[config.mk]
export PLATFORM = ihp-sg13g2
export DESIGN_NAME = flag_branch_unit
export DESIGN_NICKNAME = d
export VERILOG_FILES = /design/src/rtl/flag_branch_unit.sv
export SDC_FILE = /design/constraint.sdc
export NUM_CORES = 1
export LEC_CHECK = 0
export BUFFER_PORTS_ARGS = -buffer_cell sg13g2_buf_4
export CAP_MARGIN = 25
export CORE_AREA = 25 25 189 192
export CTS_BUF_LIST = sg13g2_buf_8
export CTS_CLUSTER_SIZE = 6
export DETAILED_ROUTE_END_ITERATION = 12
export DIE_AREA = 0 0 214 217
export PLACE_DENSITY_LB_ADDON = 0.1
export SLEW_MARGIN = 5
export SYNTH_ARGS = -nofsm -noshare
export SYNTH_HDL_FRONTEND = slang
export SYNTH_SLANG_ARGS = --single-unit
[constraint.sdc]
create_clock -name clk -period 4.8 [get_ports clk]
set_input_delay 0.72 -clock clk [delete_from_list [all_inputs] [get_ports clk]]
set_output_delay 0.72 -clock clk [all_outputs]
set_load 0.02 [all_outputs]
[src/rtl/flag_branch_unit.sv]
// ============================================================================
//  Module      : flag_branch_unit
//  Description : Architectural NZCV flag register plus conditional-branch
//                resolution (B, CBZ, B.EQ, B.LT) with a registered redirect
//                strobe and a FLUSH_LEN-cycle wrong-path squash window.
//                Build option: define FLAG_BYPASS_EN to resolve B.EQ/B.LT
//                from same-cycle ALU flags; leave it undefined to insert a
//                one-cycle WAIT (with stall_req) instead.
//  Revision    : 1.0 - initial release
// ============================================================================
`default_nettype none

module flag_branch_unit #(
    parameter int ADDR_W    = 64,
    parameter int FLUSH_LEN = 2
) (
    input  logic              clk,
    input  logic              reset,
    input  logic              stall,
    input  logic              ex_valid,
    input  logic              ex_set_flags,
    input  logic [3:0]        ex_nzcv,
    input  logic              br_valid,
    input  logic [1:0]        br_type,
    input  logic              cbz_zero,
    input  logic [ADDR_W-1:0] br_target,
    output logic [3:0]        flags,
    output logic              br_taken,
    output logic [ADDR_W-1:0] br_pc,
    output logic              flush_req,
    output logic              stall_req
);

    typedef enum logic [1:0] {
        IDLE  = 2'd0,
        WAIT  = 2'd1,
        FLUSH = 2'd2
    } state_t;

    // Branch type encodings
    localparam logic [1:0] c_br_b    = 2'b00;
    localparam logic [1:0] c_br_cbz  = 2'b01;
    localparam logic [1:0] c_br_beq  = 2'b10;

    // Last FLUSH counter value before returning to IDLE
    localparam logic [1:0] c_cnt_last = 2'(FLUSH_LEN - 1);

`ifdef FLAG_BYPASS_EN
    localparam bit c_bypass_en = 1'b1;
`else
    localparam bit c_bypass_en = 1'b0;
`endif

    state_t            state_q,     state_d;
    logic [1:0]        cnt_q,       cnt_d;
    logic [3:0]        flags_q,     flags_d;
    logic [ADDR_W-1:0] br_pc_q,     br_pc_d;
    logic              br_taken_q,  br_taken_d;
    logic              flush_req_q, flush_req_d;
    logic              stall_req_q, stall_req_d;
    logic [1:0]        wait_type_q, wait_type_d;
    logic [ADDR_W-1:0] wait_tgt_q,  wait_tgt_d;

    logic              flag_wr;
    logic [3:0]        eff_flags;

    // Taken condition; nzcv is {N,Z,C,V}
    function automatic logic taken_f(input logic [1:0] typ,
                                     input logic       zero,
                                     input logic [3:0] nzcv);
        logic t;
        case (typ)
            c_br_b:   t = 1'b1;
            c_br_cbz: t = zero;
            c_br_beq: t = nzcv[2];
            default:  t = nzcv[3] ^ nzcv[0];
        endcase
        return t;
    endfunction

    // Flag write enable and the flag view used for resolution in IDLE
    always_comb begin
        flag_wr   = ex_valid && ex_set_flags && (state_q != FLUSH);
        eff_flags = (c_bypass_en && flag_wr) ? ex_nzcv : flags_q;
    end

    // Next-state, flag and registered-output computation
    always_comb begin
        state_d     = state_q;
        cnt_d       = cnt_q;
        flags_d     = flags_q;
        br_pc_d     = br_pc_q;
        wait_type_d = wait_type_q;
        wait_tgt_d  = wait_tgt_q;
        br_taken_d  = 1'b0;
        flush_req_d = 1'b0;
        stall_req_d = 1'b0;

        // Wrong-path instructions in FLUSH never touch the flags
        if (flag_wr) begin
            flags_d = ex_nzcv;
        end

        case (state_q)
            IDLE: begin
                if (br_valid) begin
                    if (!c_bypass_en && br_type[1] && flag_wr) begin
                        // Flags for this branch are still in flight: hold one
                        // cycle and resolve from the registered copy.
                        state_d     = WAIT;
                        wait_type_d = br_type;
                        wait_tgt_d  = br_target;
                        stall_req_d = 1'b1;
                    end else if (taken_f(br_type, cbz_zero, eff_flags)) begin
                        state_d     = FLUSH;
                        cnt_d       = 2'd0;
                        br_pc_d     = br_target;
                        br_taken_d  = 1'b1;
                        flush_req_d = 1'b1;
                    end
                end
            end

            WAIT: begin
                // Only B.EQ/B.LT reach WAIT, so the CBZ operand is irrelevant
                if (taken_f(wait_type_q, 1'b0, flags_q)) begin
                    state_d     = FLUSH;
                    cnt_d       = 2'd0;
                    br_pc_d     = wait_tgt_q;
                    br_taken_d  = 1'b1;
                    flush_req_d = 1'b1;
                end else begin
                    state_d = IDLE;
                end
            end

            FLUSH: begin
                if (cnt_q == c_cnt_last) begin
                    state_d = IDLE;
                    cnt_d   = 2'd0;
                end else begin
                    cnt_d       = cnt_q + 2'd1;
                    flush_req_d = 1'b1;
                end
            end

            default: begin
                state_d = IDLE;
                cnt_d   = 2'd0;
            end
        endcase
    end

    // State registers: async reset, stall freezes everything
    always_ff @(posedge clk or posedge reset) begin
        if (reset) begin
            state_q     <= IDLE;
            cnt_q       <= 2'd0;
            flags_q     <= 4'd0;
            br_pc_q     <= '0;
            br_taken_q  <= 1'b0;
            flush_req_q <= 1'b0;
            stall_req_q <= 1'b0;
            wait_type_q <= 2'd0;
            wait_tgt_q  <= '0;
        end else if (!stall) begin
            state_q     <= state_d;
            cnt_q       <= cnt_d;
            flags_q     <= flags_d;
            br_pc_q     <= br_pc_d;
            br_taken_q  <= br_taken_d;
            flush_req_q <= flush_req_d;
            stall_req_q <= stall_req_d;
            wait_type_q <= wait_type_d;
            wait_tgt_q  <= wait_tgt_d;
        end
    end

    assign flags     = flags_q;
    assign br_taken  = br_taken_q;
    assign br_pc     = br_pc_q;
    assign flush_req = flush_req_q;
    assign stall_req = stall_req_q;

endmodule

`default_nettype wire

### After elaboration in Yosys (flattened, before gate mapping)

Index checks and enable logic that the tools add are counted.

* input bits: 77
* output and inout port bits: 71
* logic and storage cells: 71
* register bits after elaboration: 141

* bitwise operators: 2
* add/sub/neg operators: 1
* eq/ne operators: 14
* muxes and demuxes: 33
* reduce and logical (&&, ||, !) cells: 12

Operators by type and width (count)
* 64-bit 2-to-1 mux: 4
* 64-bit case mux with 2 select lines: 1
* 2-bit 2-to-1 mux: 10
* 1-bit 2-to-1 mux: 12
* 2-bit case mux with 3 select lines: 2
* 2-bit inequality test (second input constant): 5
* 1-bit case mux with 3 select lines: 3
* 2-bit by 1-bit == test with 1-bit output (second input constant): 4
* 4-bit AND reduction: 2
* 2-bit == test (second input constant): 3
* 2-bit zero test: 3
* 6-bit AND reduction: 1
* 5-bit AND reduction: 1
* 1-bit logical AND: 3
* 3-bit by 2-bit inequality test with 1-bit output (second input constant): 1
* 2-bit by 1-bit adder with 2-bit output (second input constant): 1
* 2-bit by 1-bit inequality test with 1-bit output (second input constant): 1
* 1-bit case mux with 2 select lines: 1
* 2-bit AND reduction: 1
* 2-bit nonzero test: 1
* 1-bit NOT: 1
* 1-bit XOR: 1

### Depth between registers and ports, before layout

Gate-level depths: netlist (run 1).

* depth after elaboration: 10
* mapped depth: 9
* mapped depth without buffers: 5

### Worst setup path before layout (run 1)

OpenSTA, ideal clock, no wires.

* path type: in2reg
* from: in br_type[1]
* to: reg wait_tgt_q[12]
* setup time: 0.122 ns
* buffers on the path: 3
* slack: 3.203 ns
* cell stages on the path: 7
* required time: 4.678 ns
* arrival: 1.476 ns
* path through: nand3_1 > nor3_1 > and3_1 > buf_4 > buf_8 > buf_8 > mux2_1

* word-level cells in the longest chain between the ends: 2

Ends and longest elaborated chain
* start, declared: RTL line 24 `input logic [1:0] br_type,`
* 1-bit logical AND: RTL line 107 `if (!c_bypass_en && br_type[1] && flag_wr) begin`
* 4-bit AND reduction (no line)
* end signal, assigned: RTL line 175 `wait_tgt_q <= wait_tgt_d;`
* end, declared: RTL line 62 `logic [ADDR_W-1:0] wait_tgt_q, wait_tgt_d;`

No other way between the ends.
A chain may end at the register's enable or synchronous reset.

### Worst setup path after layout (run 1)

* from: in br_type[1]
* to: reg wait_tgt_q[29]

Same word-level chain as after synthesis.

==> results of run 1 <==
## final timing paths
path	startpoint	to	slack, ns	cells after the start
max	br_type[1]	wait_tgt_q[29]	2.63	9
min	cnt_q[1]	cnt_q[1]	0.28	1
max reg2reg	state_q[1]	wait_tgt_q[29]	2.97	7
min reg2reg	cnt_q[1]	cnt_q[1]	0.28	1
max in group asynchronous	reset	wait_tgt_q[4]	2.94	7
min in group asynchronous	reset	br_pc[46]	0.72	2
## state kept, by name (all words and copies together), names as in the netlist
| signal | flops |
|---|---|
| flags | 4 |
| br_taken | 1 |
| cnt_q | 2 |
| state_q | 2 |
| br_pc | 64 |
| wait_tgt_q | 64 |
| stall_req | 1 |
| wait_type_q | 2 |
| flush_req | 1 |
## routing by layer
metal,vias to the layer above,track usage
Metal5,-,0
Metal2,1719,0.152
Metal4,0,0.000186
Metal3,22,0.105
Metal1,2044,-
## per-stage QoR
step / hold slack, ns / power [mW] / util
after global routing: 0.302 / 4.86 / 0.552
after floorplan: 0.257 / 3.07 / -
final: 0.283 / 4.65 / 0.552
after global placement: 0.267 / 3.55 / 0.506
after CTS: 0.286 / 4.70 / 0.552
after detailed placement: 0.279 / 3.56 / 0.506
## final cells by class
type / count / area, sq um
Clock buffer: 49 / 1160
Clock inverter: 13 / 70.8
Fill cell: 1365 / 11900
Inverter: 5 / 27.2
Multi-Input combinational cell: 235 / 3970
Sequential cell: 141 / 6910
Timing Repair Buffer: 200 / 2520
## power by group
group          total (mW)  switching (mW)  internal [mW]
clock                1.13           0.374          0.754
sequential           2.50           0.193           2.31
combinational        1.02           0.402          0.617
## placed cells by master (no fill, tap or decap), drive strengths merged
cell type  count
inv           18
mux2         197
o21ai          7
and3           1
xor2           1
and2           1
a21oi          2
and4           1
nand2b         4
nand3          1
or2            1
dfrbpq       141
nor4           3
nor2b          4
buf          249
a221oi         1
nand2          4
or3            1
nor3           2
nor2           2
a21o           2
## logic make-up after synthesis
kind of cell | Yosys count | share of synthesized area
DFF | 141 | 0.608
muxes | 197 | 0.314
AOI/OAI and AO/OA | 12 | 0.0112
and+or+nand+nor | 25 | 0.0220
xor gates and xnor gates | 1 | 0.00128
buffers and inverters | 31 | 0.0434
==> run_results.csv, run 1 <==
group,metric,value,unit
place,pre_cts_ws,2.28,ns
clock_tree,ctsHoldBuffers,0,
drt,route.metal4.wl,152,um
layout,stdcell_area,0.0146,sq mm
clock_tree,insertion_delay,0.30,ns
synth,synth_top_area_frac,0.608,
grt,grt_max_degree,17,
floorplanning,coreArea,0.0265,sq mm
clock_tree,clk_pin_slew,0.02,ns
place,gp_congestion,0.543,
timing,tns,0,ns
floorplanning,dieArea,0.0464,sq mm
floorplanning,fp.dieW,214,um
synth,synthFlopType,"dfrbpq_1",
grt,overflow,0,
floorplanning,die_h,217,um
timing,fin_crit_sh,0.452,
place,post_dp_cell_area,0.0134,sq mm
worst_setup_path,cp_top_family,"buffers and inverters",
outcome,outcome,"finished, violations left",
worst_setup_path,cp_num_buf_inv,5,
grt,grt_pass1_wl,32800,um
layout,nets,709,
floorplanning,taps,0,
synth,synth_most_common_cell,"mux2_1",
timing,fin_crit,2.17,ns
layout,fin_cells,643,
timing,finalClockSkew,0.00552,ns
timing,drv_fanout,1,
synth,synth_seq_cells,141,
clock_tree,clkSinkCount,141,
drt,num_vias,3785,
drt,wirelength,21500,um
synth,synth_seq_area_share,0.608,
timing,rsz0062_at_grt,"no",
timing,setup_viol,0,
synth,synthCells,407,
clock_tree,htreeDepth,5,
synth,synth_area,0.0114,sq mm
timing,finalMaxSlewViolations,0,
drt,drt_iter0_drc,170,
worst_setup_path,crit_slowest_cell,"buf_1",
layout,n_antenna_cell,0,
worst_setup_path,slowest_delay,0.25,ns
drt,ant_nets,0,
drt,routed.top_layer,"Metal4",
layout,syn_to_final_growth,28.8,%
timing,hold_viol_final,0,
drt,drc,0,
clock_tree,cts_buffers,49,
outcome,violations,"max-fanout violations",
worst_setup_path,cp.required,4.98,ns
layout,drive_gt1_frac,0.309,
timing,fmaxAchievable,461,MHz
drt,routedLengthmetal2,11500,um
worst_hold_path,hold_class,"flop to flop",
power,p_leak,870,nW
timing,tightest_slew,0.261,ns
clock_tree,cts_buffer_depth,3,
drt,vias_per_cell,5.89,
drt,wl_per_cell,33.4,um
place,port_buffers,147,
place,dp.cells,581,
clock_tree,cts_root_buf,"buf_8",
worst_setup_path,critPathCaptureType,"flop",
timing,worst_slack,2.63,ns
place,hpwlAfterDp,16700,um
drt,dr_wl_metal3,9820,um
power,ir_worst_vdd,4.42,mV
timing,relSlewSlack,0.896,
worst_setup_path,startpoint_type,"input pin",
grt,track_usage,0.0631,
synth,yosys-top-cells-area,"dfrbpq_1 (61%), mux2_1 (31%), buf_16 (1.6%)",
floorplanning,io_pins,148,
clock_tree,postCtsSetupBuffers,0,
synth,synth_nets,484,
drt,dr.pass1.iters,4,
synth,yosysUniqueCellTypes,28,
grt,first_global_vias,4442,
worst_setup_path,crit_chain,"buf_4 -> nand3_1 -> nor3_1 -> and3_1 -> buf_1 -> buf_1 -> buf_1 -> buf_1 -> mux2_1",
worst_setup_path,arrival,2.35,ns
clock_tree,cts_tree,"built",
worst_setup_path,critical_path_class,"input pin to flop",
synth,synth_common_cells,"mux2_1 (197), dfrbpq_1 (141), buf_4 (10), buf_1 (7), o21ai_1 (7)",
clock_tree,cts_resized,0,
grt,antenna_found_initial,0,
synth,synth.avg_cell_area,27.9,sq um
power,power_per_cell_area,317,mW/mm^2
floorplanning,start_util,0.429,
run,cap_violations,0,
worst_setup_path,cpMostUsedCell,"buf_1",
worst_setup_path,path_max_fanout,8,
floorplanning,num_rows,43,
synth,yosysWarnings,1,
synth,yosysTopAreaCell,"dfrbpq_1",
No activity file was read; power rests on OpenSTA's default activity.
==> run 2, diff against run 1 <==
clock period = 1.9 ns   (was 4.8 ns; I/O delays follow)
==> run 2 against run 1 <==
Effect of this change:
- register-to-register slack lost 2.6 ns
- worst hold slack worse by 0.12 ns
- clock skew is 0.00079 ns higher
- critical path type is now flop to flop
- final area rose by 0.83%
- via count is 2.1% higher
- non-clock buffer count is 9 higher
- largest cell class unchanged
- largest power group unchanged
- routed wire length shrank 0.48%
- the flow still finishes with violations (max-fanout violations)
- highest routed layer is now Metal5
==> run_results.csv, run 2 (synthesized netlist as in run 1, its figures left out) <==
group,metric,value,unit
worst_setup_path,cp.required,2.08,ns
floorplanning,num_rows,43,
worst_setup_path,reg2reg_slack,0.42,ns
layout,drive_gt1_frac,0.324,
drt,wl_per_cell,32.8,um
timing,fin_crit,1.48,ns
layout,multi_input_area,0.00397,sq mm
worst_setup_path,critical_path_class,"flop to flop",
drt,route.metal4.wl,166,um
clock_tree,postCtsSetupBuffers,0,
layout,syn_to_final_growth,29.9,%
outcome,outcome,"finished, violations left",
timing,hold_viol_final,0,
floorplanning,coreArea,0.0265,sq mm
timing,fin_crit_sh,0.779,
drt,routedLengthmetal2,11300,um
timing,fmaxAchievable,676,MHz
place,gp_congestion,0.536,
run,cap_violations,0,
timing,drv_fanout,1,
power,power_per_cell_area,795,mW/mm^2
drt,num_vias,3864,
drt,drc,0,
power,p_sw_frac,0.207,
layout,nets,718,
drt,wirelength,21400,um
floorplanning,dieArea,0.0464,sq mm
worst_hold_path,hold_class,"input pin to flop",
power,ir_worst_vdd,5.45,mV
power,p_leak,862,nW
clock_tree,cts_resized,0,
layout,layout_common_cells,"mux2_1 (197), buf_4 (148), dfrbpq_1 (141), buf_8 (51), buf_1 (51)",
layout,n_fill_cell,1373,
drt,dr_wl_metal3,9870,um
clock_tree,cts_buffers,49,
timing,relSlewSlack,0.899,
place,port_buffers,147,
grt,first_global_vias,4421,
power,internal_power,9.31,mW
worst_setup_path,r2r_cells,7,
timing,finalMaxSlewViolations,0,
clock_tree,insertion_delay,0.30,ns
floorplanning,taps,0,
clock_tree,clkSinkCount,141,
clock_tree,clk_pin_slew,0.03,ns
timing,setup_viol,0,
floorplanning,io_pins,148,
place,hpwlAfterDp,16800,um
drt,vias_per_cell,5.93,
clock_tree,cts_buffer_depth,3,
timing,finalClockSkew,0.00631,ns
floorplanning,start_util,0.429,
drt,ant_nets,0,
clock_tree,ctsHoldBuffers,0,
power,p_clk_frac,0.242,
timing,tightest_slew,0.252,ns
clock_tree,cts_tree,"built",
grt,overflow,0,
outcome,violations,"max-fanout violations",
worst_setup_path,startpoint_type,"flop",
worst_setup_path,path_max_fanout,8,
floorplanning,fp.dieW,214,um
layout,seqCellArea,0.00691,sq mm
worst_setup_path,arrival,1.66,ns
timing,rsz0062_at_grt,"no",
grt,track_usage,0.0625,
timing,tns,0,ns
floorplanning,die_h,217,um
power,p_seq_frac,0.537,
clock_tree,cts_root_buf,"buf_8",
grt,grt_max_degree,17,
worst_hold_path,hold_depth,3,
drt,dr.pass1.iters,7,
grt,antenna_found_initial,0,
place,dp.cells,590,
layout,fin_cells,652,
clock_tree,htreeDepth,5,
grt,grt_pass1_wl,32300,um
layout,final_core_util,0.557,
worst_setup_path,critPathCaptureType,"flop",
layout,n_antenna_cell,0,
power,p_switching,2.43,mW
layout,final_common_cell,"mux2_1",
drt,drt_iter0_drc,118,
power,comb_power_share,0.221,
-- run 2: power groups by stage --
stage               combinational, mW  clock [mW]  sequential [mW]
global placement                 2.62           0             6.35
floorplan                        1.13           0             6.60
detailed placement               2.65           0             6.35
CTS                              2.66        2.89             6.34
global route                     2.79        3.02             6.43
finish                           2.59        2.84             6.31
-- run 2: worst max-delay path, stage by stage (launching register included) --
cell	delay, ns
dfrbpq_1	0.21
xor2_1	0.16
a221oi_1	0.13
nor4_2	0.15
nand2b_2	0.20
buf_2	0.18
buf_1	0.17
mux2_1	0.16
-- run 2: final timing paths --
check | start | end
min in group asynchronous | reset | wait_tgt_q[57]
min reg2reg | cnt_q[1] | cnt_q[1]
min | br_type[0] | wait_type_q[0]
max | flags[0] | br_pc[44]
max reg2reg | flags[0] | br_pc[44]
max in group asynchronous | reset | wait_tgt_q[42]
-- run 2: stage by stage --
stage          setup slack, ns  total power, mW  hold WS, ns  instance area (sq um)
2_1_floorplan            0.178             7.73        0.257                  11400
3_3_place_gp             0.348             8.97        0.273                  13500
3_5_place_dp             0.340             9.00        0.272                  13500
4_1_cts                  0.397             11.9        0.145                  14800
5_1_grt                  0.298             12.2        0.142                  14800
6_report                 0.420             11.7        0.162                  14800
-- run 2: layer usage --
metal | GRT usage | up-vias | share of wire
Metal1 | - | 2074 | -
Metal2 | 0.150 | 1762 | 0.53
Metal3 | 0.104 | 26 | 0.46
Metal4 | 0 | 2 | 0.0078
Metal5 | 0 | - | 0.00014
-- run 2: layout make-up --
| cell class | count | share of cell area |
|---|---|---|
| clock buffers | 49 | 0.0783 |
| repair buffers | 209 | 0.179 |
| flip-flops and latches | 141 | 0.468 |
| multi-input cells | 235 | 0.269 |
| inverters | 5 | 0.00197 |
| clock inverters | 13 | 0.00479 |
